File: src/rtl/serial_addsub16.sv
// rtl/serial_addsub16.sv - nibble-serial adder/subtractor driving an external 4-bit ripple-carry adder
module serial_addsub16 #(
    parameter int NIBBLES = 4
) (
    input  logic                   clk,
    input  logic                   rst,
    input  logic                   start_valid,
    output logic                   start_ready,
    input  logic [4*NIBBLES-1:0]   op_a,
    input  logic [4*NIBBLES-1:0]   op_b,
    input  logic                   sub,
    output logic [3:0]             rca_a,
    output logic [3:0]             rca_b,
    output logic                   rca_cin,
    input  logic [3:0]             rca_s,
    input  logic                   rca_cout,
    output logic [4*NIBBLES-1:0]   result,
    output logic                   cout,
    output logic                   ovf,
    output logic                   zero,
    output logic                   done
);
    localparam int W  = 4 * NIBBLES;
    localparam int IW = (NIBBLES > 1) ? $clog2(NIBBLES) : 1;
    localparam logic [IW-1:0] LAST_IDX = IW'(NIBBLES - 1);

    typedef enum logic [1:0] {
        IDLE = 2'd0,
        RUN  = 2'd1,
        DONE = 2'd2
    } state_t;

    state_t        state_q;
    logic [IW-1:0] idx_q;
    logic [W-1:0]  a_q;
    logic [W-1:0]  b_q;
    logic [W-1:0]  result_q;
    logic          carry_q;
    logic          cout_q;
    logic          ovf_q;
    logic          zero_q;
    logic          done_q;

    logic          running;
    logic [IW+1:0] shamt;
    logic [W-1:0]  result_d;

    // Bit offset of the active nibble; result_d merges the adder's sum into it.
    always_comb begin
        running  = (state_q == RUN);
        shamt    = {idx_q, 2'b00};
        result_d = result_q;
        result_d[shamt +: 4] = rca_s;
    end

    assign start_ready = (state_q == IDLE);
    assign rca_a       = running ? a_q[shamt +: 4] : 4'h0;
    assign rca_b       = running ? b_q[shamt +: 4] : 4'h0;
    assign rca_cin     = running & carry_q;
    assign result      = result_q;
    assign cout        = cout_q;
    assign ovf         = ovf_q;
    assign zero        = zero_q;
    assign done        = done_q;

    always_ff @(posedge clk or posedge rst) begin
        if (rst) begin
            state_q  <= IDLE;
            idx_q    <= '0;
            a_q      <= '0;
            b_q      <= '0;
            result_q <= '0;
            carry_q  <= 1'b0;
            cout_q   <= 1'b0;
            ovf_q    <= 1'b0;
            zero_q   <= 1'b0;
            done_q   <= 1'b0;
        end else begin
            done_q <= 1'b0;
            case (state_q)
                IDLE: begin
                    if (start_valid) begin
                        a_q      <= op_a;
                        b_q      <= sub ? ~op_b : op_b;
                        carry_q  <= sub;
                        idx_q    <= '0;
                        result_q <= '0;
                        cout_q   <= 1'b0;
                        ovf_q    <= 1'b0;
                        zero_q   <= 1'b0;
                        state_q  <= RUN;
                    end
                end
                RUN: begin
                    result_q <= result_d;
                    carry_q  <= rca_cout;
                    idx_q    <= idx_q + 1'b1;
                    // Flags are taken from the fully assembled result on the final nibble.
                    if (idx_q == LAST_IDX) begin
                        idx_q   <= '0;
                        state_q <= DONE;
                        done_q  <= 1'b1;
                        cout_q  <= rca_cout;
                        ovf_q   <= (a_q[W-1] == b_q[W-1]) && (result_d[W-1] != a_q[W-1]);
                        zero_q  <= (result_d == '0);
                    end
                end
                DONE: begin
                    state_q <= IDLE;
                end
                default: begin
                    state_q <= IDLE;
                end
            endcase
        end
    end
endmodule

File: config.mk
export PLATFORM = asap7
export DESIGN_NAME = serial_addsub16
export DESIGN_NICKNAME = d
export VERILOG_FILES = /design/src/rtl/serial_addsub16.sv
export SDC_FILE = /design/constraint.sdc
export NUM_CORES = 1
export LEC_CHECK = 0
export BUFFER_PORTS_ARGS = -buffer_cell BUFx2_ASAP7_75t_R
export CORE_MARGIN = 1
export CORE_UTILIZATION = 40
export CORNER = BC
export DETAILED_ROUTE_END_ITERATION = 10
export GPL_TIMING_DRIVEN = 0
export PLACE_DENSITY_LB_ADDON = 0.1
export RECOVER_POWER = 100
export SLEW_MARGIN = 20
export SYNTH_ARGS = -nofsm -noshare
export SYNTH_HDL_FRONTEND = slang
export SYNTH_SLANG_ARGS = --single-unit
export TNS_END_PERCENT = 20
File: constraint.sdc
# times in ps, capacitances in fF
create_clock -name clk -period 190 [get_ports clk]
set_clock_uncertainty 10 [all_clocks]
set_input_delay 19 -clock clk [delete_from_list [all_inputs] [get_ports clk]]
set_output_delay 19 -clock clk [all_outputs]
set_load 1 [all_outputs]
==> Word level (Yosys, flattened, before mapping) <==
Index checks and enable logic that the tools add are counted.
{ "op_classes": {"add_sub_neg": 2, "n_reduce_logical": 8, "mux": 23, "n_bitwise": 2, "shifts": 4, "eq_ne": 6} }
{ "ops": {"columns": ["operator", "n"], "rows": [
  ["16-bit 2-to-1 mux", 2],
  ["16-bit one-hot mux with 2 select lines", 1],
  ["16-bit by 5-bit variable part select with 4-bit output", 2],
  ["16-bit bitwise mux", 1],
  ["16-bit zero test", 1],
  ["16-bit NOT", 1],
  ["4-bit by 6-bit variable shift with 16-bit output (first input constant)", 1],
  ["4-bit by 6-bit variable part select with 16-bit output", 1],
  ["2-bit 2-to-1 mux", 4],
  ["4-bit 2-to-1 mux", 2],
  ["1-bit one-hot mux with 2 select lines", 4],
  ["2-bit one-hot mux with 2 select lines", 2],
  ["1-bit 2-to-1 mux", 7],
  ["4-bit negator with 6-bit output", 1],
  ["2-bit AND reduction", 3],
  ["3-bit AND reduction", 1],
  ["2-bit by 1-bit adder with 2-bit output (second input constant)", 1],
  ["2-bit by 1-bit == test with 1-bit output (second input constant)", 1],
  ["2-bit == test (second input constant)", 1],
  ["2-bit zero test", 1],
  ["2-bit by 1-bit inequality test with 1-bit output (second input constant)", 1],
  ["2-bit inequality test (second input constant)", 1],
  ["2-bit nonzero test", 1],
  ["1-bit bitwise AND", 1],
  ["3 further kinds", 3]
]} }
{ "totals": {"elab_cells": 55, "regBits": 57} }

==> Logic depth before layout (Yosys ltp) <==
Gate-level depths: netlist (run 1).
{ "logic_depth": {"ltp_word": 7, "mapped_depth": 7} }

==> Least setup slack after synthesis (run 1) <==
No wires, ideal clock.
{ "synth_timing": {"path_type": "flip-flop to output port", "start": "register state_q[0]", "end": "output rca_a[0]", "path_stages_with_launch": 6, "slack_ps": 13.5, "required_ps": 161.0, "arrival_time_ps": 147.5, "path_cell_list": "DFFASRHQNx1 > INVx2 > AND2x2 > BUFx3 > BUFx2 > OA21x2"} }
{ "synth_between": {"elab_chain_len": 2} }
{ "synth_rtl": {"columns": ["element", "line", "source"], "rows": [
  ["from (decl)", "33", "state_t state_q;"],
  ["from (signal assigned)", "68", "state_q <= IDLE;"],
  ["from (signal assigned)", "91", "state_q <= RUN;"],
  ["from (signal assigned)", "101", "state_q <= DONE;"],
  ["2-bit by 1-bit == test with 1-bit output", "50", "running = (state_q == RUN);"],
  ["4-bit 2-to-1 mux", "57", "assign rca_a = running ? a_q[shamt +: 4] : 4'h0;"],
  ["to (decl)", "12", "output logic [3:0] rca_a,"]
]} }
No other way between the ends.

==> Worst setup path after layout (run 1) <==
{ "layout_timing": {"start": "register idx_q[1]", "end": "output rca_b[1]"} }
{ "layout_between": {"elab_chain_len": 2} }
{ "layout_rtl": {"columns": ["element", "line", "source"], "rows": [
  ["from (decl)", "34", "logic [IW-1:0] idx_q;"],
  ["from (signal assigned)", "97", "idx_q <= idx_q + 1'b1;"],
  ["16-bit by 5-bit variable part select with 4-bit output", "58", "assign rca_b = running ? b_q[shamt +: 4] : 4'h0;"],
  ["4-bit 2-to-1 mux", "58", null],
  ["to (decl)", "13", "output logic [3:0] rca_b,"]
]} }
No other way between the ends.

==> metrics.md, run 1 <==
| Metric | Value |
|---|---|
| Run status | complete, but fails checks |
| Failing checks | setup timing |
| CP max-delay cell | DFFASRHQNx1 |
| DR vias/cell | approximately 6.1 |
| Synth area leaders | DFFASRHQNx1, OA21x2, NAND2x1 |
| Synth area leader | DFFASRHQNx1 |
| Number of hold violations in the final report | 0 |
| Post-route ant nets | 0 |
| Max stage delay on crit path | around 43 ps |
| Largest net degree at the start of global routing | 24 |
| Synth Flop Type | DFFASRHQNx1 |
| Tightest Pin Transition | around 80 ps |
| Row count | 39 |
| CP Launch Type | register |
| Setup TNS | -557 ps |
| Synth cell types | 27 |
| Port bufs | 68 |
| Nets | between 600 and 700 |
| Worst-path clk slew | 16 ps |
| Vias | a little under 4000 |
| H-tree Lvls | 3 |
| GRT M4 Usage | 2.32% |
| Top-area cell type share of the netlist area | 45.7% |
| Critical Path AT | 198 ps |
| Worst Path Max Fanout | 6 |
| Die height | approximately 13 um |
| CORE AREA | 114 sq um |
| Clock Root Buffer | BUFx4 |
| Most frequent cells in the layout | BUFx2, DFFASRHQNx1, TIEHIx1, INVx1 |
| Total number of yosys warnings | 1 |
| Fraction of layout cells with a size suffix above 1 | 52.7% |
| Synthesized area | 47.3 sq um |
| Ports | 71 |
| First-pass GRT wire length | 1810 um |
| Largest delay share family, worst path | buffers and inverters |
| Yosys reg bits | 57 |
| Pwr dens | 45900 mW/mm^2 |
| Antenna cells | 0 |
| Die Wd | 12.9 um |
| WP data required | 161 ps |
| Initial core utilization | 41.6% |
| GR Layer Usage M3 | 19.0% |
| Clk sinks | 57 |
| TritonCTS clock tree | built |
| Period minus WS final | 227 ps |
| Final WL | ~1100 um |
| GR peak layer | M3 |
| RePlAce Congestion | 0.501 |
| Die Area | 166 sq um |
| Finished Core Util | 59.1% |
| Crit-path cells | BUFx6f -> BUFx12f -> BUFx12f -> NAND2x1 -> OA211x2 -> OA21x2 -> BUFx3 |
| HP Class | primary input to register |
| Area Overhead vs Synth | 42.2% |
| Worst hold slack | 3.98 ps |
| Total Routing Usage GR | 8.69% |
| Gr ovfl total | 0 |
| Initial DRC count | 94 |
| Final critical-path share of the clock period | 120% |
| Avg Cell Area, Syn | 0.141 sq um |
| Clock Latency Late Sink | 46 ps |
| Async set or reset register ratio after synthesis | 100% |
| Avg WL per Cell | 1.75 um |
| Max-slew violation count | 0 |
| Vias in the first global route | between 3000 and 4000 |
| Final setup vio count | 40 |
| DP Wirelength | 793 um |
| Cell count after synthesis | 336 |
| Register area share after synthesis | 45.7% |
| Final worst slack | -37.5 ps |
| RSZ-0062 raised after global routing | yes |
| Most common cell after layout, fill and taps aside | BUFx2 |
| Max Fclk | 4.40 GHz |
| Maximum VDD drop | between 15000 and 20000 uV |
| Max_slew headroom | 74.8% |
| Max Buffers Root-to-Sink | 2 |
| MaxCap Viol Count | 0 |
| GR Util M2 | 18.0% |
| Leakage power | 36.4 nW |
| Total CTS buffers | 9 |
| Critical Path Sink Type | primary output |
| DRC violations left | 0 |
| # fillers | 649 |
| Worst slack, placed | -17.0 ps |
| Most used cell, CP | BUFx12f |
| DRT Pass-1 Iters | 3 |
| Buf/Inv on CP | 4 |
| Kind of critical path | register to primary output |
final timing paths:
check	start	to	slack [ps]	cells after the start
max	idx_q[1]	rca_b[1]	-37	7
min	op_b[11]	b_q[11]	4	5
max reg2reg	idx_q[1]	zero	-30	8
min reg2reg	cout	cout	38	2
max in group asynchronous	rst	b_q[14]	76	7
min in group asynchronous	rst	cout	20	6
layout make-up:
type,count,area [sq um],area share (%)
clock buffer,14,2.03,3.02
buffer,23,2.67,3.97
timing repair buffer,161,12.2,18.1
multi-input combinational,208,21.7,32.3
tie,57,2.49,3.71
sequential,57,21.6,32.1
tap,78,2.27,3.38
clock inverter,2,0.160,0.239
inverter,47,2.08,3.10
cells in the mapped netlist (5+ instances only):
cell type,n
OR2x2,9
INVx1,46
NOR2x1,6
DFFASRHQNx1,57
AO21x1,13
AND3x1,15
AO32x1,18
OA21x2,42
XNOR2x2,8
NAND2x1,44
OA211x2,17
BUFx3,6
AND2x2,9
AND4x1,7
XOR2x2,8
OR3x1,5
BUFx2,14
where the power goes:
part           internal [W]  switching, W  total, W
Combinational      0.000987      0.000757   0.00174
Sequential         0.000741      0.000136  0.000877
Clock              0.000283      0.000179  0.000462
Total               0.00201       0.00107   0.00308
per-stage QoR:
step                cell area (sq um)  power, W  instances
floorplan                        49.7   0.00212        392
global placement                 56.9   0.00242        538
detailed placement               57.6   0.00244        540
CTS                              67.2   0.00306        645
global route                     67.2   0.00319        647
finish                           67.2   0.00308        647
flip-flops by register name, indices dropped and copies added (netlist names):
name     count
carry_q      1
result      16
b_q         16
zero         1
cout         1
done         1
a_q         16
idx_q        2
ovf          1
state_q      2
worst reg2reg max path, delay by kind of cell (launching register included):
| family | cells | stage delay, ps |
|---|---|---|
| simple gates | 4 | 76 |
| buf+inv | 3 | 62 |
| flops | 1 | 43 |
| compound gates | 1 | 17 |
logic make-up after synthesis:
logic type	share of synthesized area, %
DFF	45.7
xor gates and xnor gates	5.43
other	0.0926
and+or+nand+nor	18.5
AOI/OAI and AO/OA	21.7
buffers and inverters	8.52
layer usage:
metal  part of all wire (%)  vias to the layer above  wire, um
M7                        0                        -         0
M6                        0                        0         0
M5                      3.4                        0        39
M4                      9.7                       53       110
M3                       52                      253       589
M2                       35                     2142       393
M1                        -                     1526         -
what timing repair did:
item                                   CTS  global route
gates cloned                             1             0
endpoints found under the hold margin   65             1
setup endpoints to repair               18            42
hold buffers                            80             1
resized for setup                       22            18
pin swaps                                3             6
setup buffers                            8             1
(Power assumes the default switching activity.)
==> run 2: changes to the inputs <==
==> constraint.sdc (replaced) <==
# times in ps, capacitances in fF
create_clock -name clk -period 240 [get_ports clk]
set_clock_uncertainty 10 [all_clocks]
set_input_delay 24 -clock clk [delete_from_list [all_inputs] [get_ports clk]]
set_output_delay 24 -clock clk [all_outputs]
set_load 1 [all_outputs]
==> run 2 against run 1 <==
The run now ends clean; critical path depth is 1 lower; core utilization fell by 3.4 points; power fell by 26%; clock-buffer cell count unchanged; hold slack got worse by 2.5 ps; largest power group unchanged; routed wire length decreased by 5.6%; final cell count decreased by 5.3%; global-route usage down 0.38 points; sequential share of layout area rose by 2.0 points; largest cell class is now registers; combinational power down 29%; final area decreased by 5.7%.
==> metrics.md, run 2 (synthesis gave the netlist of run 1 again) <==
| Metric | Value |
|---|---|
| Run status | completed |
| Most common cell after layout, fill and taps aside | BUFx2 |
| Clock Root Buffer | BUFx4 |
| Die Wd | 12.9 um (unchanged) |
| Max Buffers Root-to-Sink | 2 (unchanged) |
| Worst-path clk slew | 16 ps (about the same) |
| Kind of critical path | register to primary output |
| WP data required | 206 ps (+45 ps) |
| Most frequent cells in the layout | BUFx2, DFFASRHQNx1, TIEHIx1, INVx1, NAND2x1 |
| Gr ovfl total | 0 (unchanged) |
| MaxCap Viol Count | 0 (unchanged) |
| R2r setup slk | 25 ps (+56 ps) |
| R2R cell count | 8 (unchanged) |
| Placed cell area | 57.6 sq um (unchanged) |
| Antenna cells | 0 (unchanged) |
| HP Class | primary input to register |
| Leakage power | 32.8 nW (-9.8%) |
| # fillers | 679 (+4.6%) |
| Port bufs | 68 (unchanged) |
| Die Area | 166 sq um (unchanged) |
| DP Wirelength | 793 um (unchanged) |
| Period minus WS final | 232 ps |
| Area Overhead vs Synth | 34.1% |
| Largest net degree at the start of global routing | 24 (unchanged) |
| Worst Path Max Fanout | 17 (+11) |
| Fin area | 63.4 sq um (-5.7%) |
| M3 WL | 549 um (-6.8%) |
| Final setup vio count | 0 (-100%) |
| Maximum VDD drop | 11800 uV (-23%) |
| Clk sinks | 57 (unchanged) |
| Initial DRC count | 72 (-23%) |
| CORE AREA | 114 sq um (unchanged) |
| Area of the multi-input gates | 21.4 sq um (-1.4%) |
| Max Fclk | about 4.3 GHz |
| DRT Pass-1 Iters | 2 (-1) |
| Total Routing Usage GR | 8.32% (-0.38 points) |
| First-pass GRT wire length | 1740 um (-3.8%) |
| TritonCTS clock tree | built |
| Setup crit start | idx_q[1] |
| Critical Path Sink | rca_b[1] |
| Initial core utilization | 41.6% (unchanged) |
| Ports | 71 (unchanged) |
| DR vias/cell | 6.10 (-0.75%) |
| Number of hold violations in the final report | 0 (unchanged) |
| RSZ-0062 raised after global routing | no |
| Vias | 3737 (-6.0%) |
| Critical Path Sink Type | primary output |
| RR Startpoint | idx_q[0] |
| Avg WL per Cell | 1.74 um (-0.33%) |
| Clock Latency Late Sink | 46 ps (about the same) |
| R2R Path End | zero |
| Critical Path AT | 198 ps (about the same) |
| Tightest Pin Transition | 98.3 ps (+17.6 ps) |
| RePlAce Congestion | 0.501 (unchanged) |
| Max-slew violation count | 0 (unchanged) |
| Fraction of layout cells with a size suffix above 1 | 48.8% (-3.9 points) |
| Final WL | 1070 um (-5.6%) |
| Pwr dens | 36200 mW/mm^2 (-21%) |
| Setup TNS | 0 ps (+557 ps) |
| Nets | 571 (-5.6%) |
| DRT M2 WL | 385 um (-2.0%) |
| CP Launch Type | register |
| Post-route ant nets | 0 (unchanged) |
| Final critical-path share of the clock period | between 90% and 100% |
| H-tree Lvls | 3 (unchanged) |
| Vias in the first global route | 3732 (-4.1%) |
| Sequential cell area | 21.6 sq um (unchanged) |
| Max_slew headroom | 69.3% (-5.5 points) |
| Die height | 12.9 um (unchanged) |
| Row count | 39 (unchanged) |
| Total CTS buffers | 9 (unchanged) |
| DRC violations left | 0 (unchanged) |
| M4 WL | 91 um (-17%) |
-- run 2: changes by cell type in the layout (fill, tap and decap cells not counted) --
cell	delta
BUFx3	-16
BUFx2	-9
BUFx4f	-6
BUFx12f	-3
NAND2x1	+2
NAND2x2	-2
AND2x2	+1
AND2x4	-1
AND3x1	+1
AND3x4	-1
AO21x1	+1
AO21x2	-1
INVx1	+1
INVx2	-1
-- run 2: final cells by class --
cell class | instances | share of cell area [%]
Tap cell | 78 | 3.59
Tie cell | 57 | 3.94
Timing Repair Buffer | 130 | 15.0
Inverter | 47 | 3.27
Clock buffer | 14 | 3.20
Sequential cell | 57 | 34.1
Multi-Input combinational cell | 208 | 33.8
Clock inverter | 2 | 0.253
Buffer | 20 | 2.90
-- run 2: per-layer routing --
| metal | vias to the layer above | share of wire, % | track usage, % |
|---|---|---|---|
| M3 | 200 | 51 | 17.7 |
| M4 | 53 | 8.5 | 2.22 |
| M7 | - | 0 | 0 |
| M5 | 0 | 4.0 | 3.12 |
| M1 | 1458 | - | - |
| M2 | 2026 | 36 | 17.5 |
| M6 | 0 | 0 | 0 |
-- run 2: timing repair --
| action | 4_1_cts | 5_1_grt |
|---|---|---|
| gates resized for setup | 6 | 1 |
| setup buffers | 3 | 0 |
| endpoints found under the hold margin | 63 | 0 |
| endpoints found under the setup margin | 8 | 8 |
| hold buffers | 57 | 0 |
-- run 2: how the worst min path moves through the flow --
stage	startpoint	endpoint	slack [ps]	depth (start not counted)
after global routing	rca_cout	cout	0.4	4
after CTS	rca_s[0]	result[8]	0.5	3
after floorplan	rca_s[1]	result[1]	19	1
after detailed placement	rst	cout	26	2
final	rca_cout	cout	1	4
after global placement	op_a[0]	a_q[0]	30	2
-- run 2: metrics by stage --
stage               total power (W)  setup slack [ps]  std cells  hold slack [ps]  utilization (%)
global placement            0.00192              28.1        538             30.4             50.1
detailed placement          0.00193              28.0        540             25.7             50.6
CTS                         0.00233             0.352        614            0.476             56.5
global route                0.00238              2.92        613            0.421             55.7
finish                      0.00230              8.29        613             1.44             55.7
floorplan                   0.00167              58.5        392             18.5                -
-- run 2: worst max-delay path, cell delays in order (launching register included) --
cell and delay, ps:
DFFASRHQNx1 43, BUFx6f 21, BUFx12f 18, NAND2x1 7, OA211x2 25, OA21x2 17
BUFx2 14
-- run 2: report_power, final --
part | total (W) | switching [W] | internal (W) | leakage [nW]
registers | 0.000691 | 0.000104 | 0.000586 | 6.62
logic | 0.00124 | 0.000566 | 0.000673 | 24.4
clock network | 0.000365 | 0.000141 | 0.000224 | 1.86
total | 0.00230 | 0.000812 | 0.00148 | 32.8
==> run 3: changes to the inputs <==
--- a/config.mk
+++ b/config.mk
@@ -12,7 +12,6 @@
 export DETAILED_ROUTE_END_ITERATION = 10
 export GPL_TIMING_DRIVEN = 0
 export PLACE_DENSITY_LB_ADDON = 0.1
-export RECOVER_POWER = 100
 export SLEW_MARGIN = 20
 export SYNTH_ARGS = -nofsm -noshare
 export SYNTH_HDL_FRONTEND = slang
==> run 3 against run 2 <==
Combinational power is essentially flat; hold slack is essentially flat; final area grew 1.3%; sequential share of layout area shrank 0.45 points; maximum frequency shrank 0.48%; sequential cell count is the same; die area is the same; via count is essentially flat; critical endpoint unchanged; power grew 0.97%; clock power is essentially flat; largest cell class unchanged; non-clock buffer count is the same; setup slack lost 1.1 ps.
==> metrics.md, run 3 (synthesis gave the netlist of run 1 again) <==
| Metric | Value |
|---|---|
| Max_slew headroom | 81.8% (+12 points) |
| DRC violations left | 0 (unchanged) |
| Setup TNS | 0 ps (unchanged) |
| Nets | 571 (unchanged) |
| Most common cell after layout, fill and taps aside | BUFx2 |
| Antenna cells | 0 (unchanged) |
| Final setup vio count | 0 (unchanged) |
| Post-route ant nets | 0 (unchanged) |
| Maximum VDD drop | 12600 uV (+6.5%) |
| Combinational fraction of design power | 54.4% (+0.4 points) |
| Pwr dens | 36100 mW/mm^2 (-0.36%) |
| DRT Pass-1 Iters | 3 (+1) |
| Period minus WS final | 233 ps (+1.12 ps) |
| Fin area | 64.2 sq um (+1.3%) |
| Total Routing Usage GR | 8.32% (unchanged) |
| Initial DRC count | 60 (-17%) |
| Final WL | 1070 um (about the same) |
| Switching Power | 0.000819 W (+0.84%) |
| Max Buffers Root-to-Sink | 2 (unchanged) |
| Row count | 39 (unchanged) |
| Placed cell area | 57.6 sq um (unchanged) |
| Most frequent cells in the layout | BUFx2, DFFASRHQNx1, TIEHIx1, INVx1, NAND2x1 |
| Sw frac | 35.3% (-0.047 points) |
| Cells after DPL | 540 (unchanged) |
| Area Overhead vs Synth | 35.9% |
| Die Wd | 12.9 um (unchanged) |
| CP Launch Type | register |
| HP Class | primary input to async pin |
| RSZ-0062 raised after global routing | no |
| Max Fclk | 4.29 GHz (-0.48%) |
| # fillers | 668 (-1.6%) |
| Run status | completed |
| Total CTS buffers | 9 (unchanged) |
| Leakage power | 33.8 nW (+3.1%) |
| RePlAce Congestion | 0.501 (unchanged) |
| Flop pwr share | 29.8% (-0.3 points) |
| Final worst slack | 7.17 ps (-1.12 ps) |
| Worst-path clk slew | 16 ps (about the same) |
| Die Area | 166 sq um (unchanged) |
| Initial core utilization | 41.6% (unchanged) |
| Kind of critical path | register to primary output |
| Worst slack, placed | 28.0 ps (unchanged) |
| Die height | 12.9 um (unchanged) |
| Clock Root Buffer | BUFx4 |
| CORE AREA | 114 sq um (unchanged) |
| Largest net degree at the start of global routing | 24 (unchanged) |
| Fraction of layout cells with a size suffix above 1 | 49.3% (+0.56 points) |
| Ports | 71 (unchanged) |
| TritonCTS clock tree | built |
| First-pass GRT wire length | 1740 um (unchanged) |
| Gr ovfl total | 0 (unchanged) |
| DR vias/cell | 6.10 (about the same) |
| Max-slew violation count | 0 (unchanged) |
| Final critical-path share of the clock period | 97.0% (+0.47 points) |
| Clk sinks | 57 (unchanged) |
| Vias in the first global route | 3732 (unchanged) |
| DP Wirelength | 793 um (unchanged) |
| Critical Path Sink Type | primary output |
| MaxCap Viol Count | 0 (unchanged) |
| Internal Power | 0.00150 W (+1.0%) |
| WP data required | 206 ps (about the same) |
| H-tree Lvls | 3 (unchanged) |
| Worst Path Max Fanout | 17 (unchanged) |
| Number of hold violations in the final report | 0 (unchanged) |
| Avg WL per Cell | 1.74 um (about the same) |
| Clock Latency Late Sink | 46 ps (about the same) |
| Port bufs | 68 (unchanged) |
| Clock share of power | 15.8% (about the same) |
| Vias | 3740 (+0.080%) |
| Tightest Pin Transition | 58.3 ps (-39.9 ps) |
| Critical Path AT | 199 ps (about the same) |
| Non-filler cells, final | 613 (unchanged) |
run 3: area by class of cell:
| class | instances | area, sq um | share of cell area [%] |
|---|---|---|---|
| Multi-Input combinational cell | 208 | 21.6 | 33.6 |
| Sequential cell | 57 | 21.6 | 33.7 |
| Buffer | 20 | 1.95 | 3.04 |
| Timing Repair Buffer | 130 | 10.0 | 15.6 |
| Tap cell | 78 | 2.27 | 3.54 |
| Tie cell | 57 | 2.49 | 3.88 |
| Clock buffer | 14 | 2.03 | 3.16 |
| Clock inverter | 2 | 0.160 | 0.250 |
| Inverter | 47 | 2.08 | 3.25 |
run 3: metal layers:
metal / wire (um) / track usage (%) / vias to the layer above
M2: 386 / 17.5 / 2032
M3: 545 / 17.7 / 198
M4: 93 / 2.22 / 52
M6: 0 / 0 / 0
M5: 42 / 3.12 / 0
M1: - / - / 1458
M7: 0 / 0 / -
run 3: what timing repair did:
item,in CTS,in global routing
hold endpoints to repair,63,0
setup buffers,3,0
endpoints found under the setup margin,8,8
gates cloned,0,0
resized for setup,6,1
hold buffers,57,0
pin swaps,0,0
run 3: worst paths after layout:
check / start / to / slack [ps] / cells past startpoint
setup / recovery: idx_q[1] / rca_b[1] / 7 / 6
max in group asynchronous: rst / b_q[14] / 151 / 6
min in group clk: rca_cout / cout / 2 / 4
hold reg to reg: cout / cout / 38 / 2
hold / removal: rst / cout / 1 / 4
setup reg to reg: idx_q[0] / zero / 41 / 8
run 3: power groups by stage:
stage          Sequential, W  Combinational [W]  Clock, W
2_1_floorplan       0.000698           0.000976         0
3_3_place_gp        0.000711            0.00121         0
3_5_place_dp        0.000708            0.00122         0
4_1_cts             0.000692            0.00127  0.000368
5_1_grt             0.000700            0.00132  0.000380
6_report            0.000691            0.00126  0.000366
run 3: critical path, cell delays in order (launching register included):
cell	delay (ps)
DFFASRHQNx1	43
BUFx6f	21
BUFx12f	19
NAND2x1	7
OA211x2	25
OA21x2	17
BUFx2	14
run 3: per-stage QoR:
step,hold WS [ps],power [W],utilization (%)
2_1_floorplan,18.5,0.00167,-
5_1_grt,0.421,0.00240,56.4
4_1_cts,0.476,0.00233,56.5
3_3_place_gp,30.4,0.00192,50.1
3_5_place_dp,25.7,0.00193,50.6
6_report,1.39,0.00232,56.4
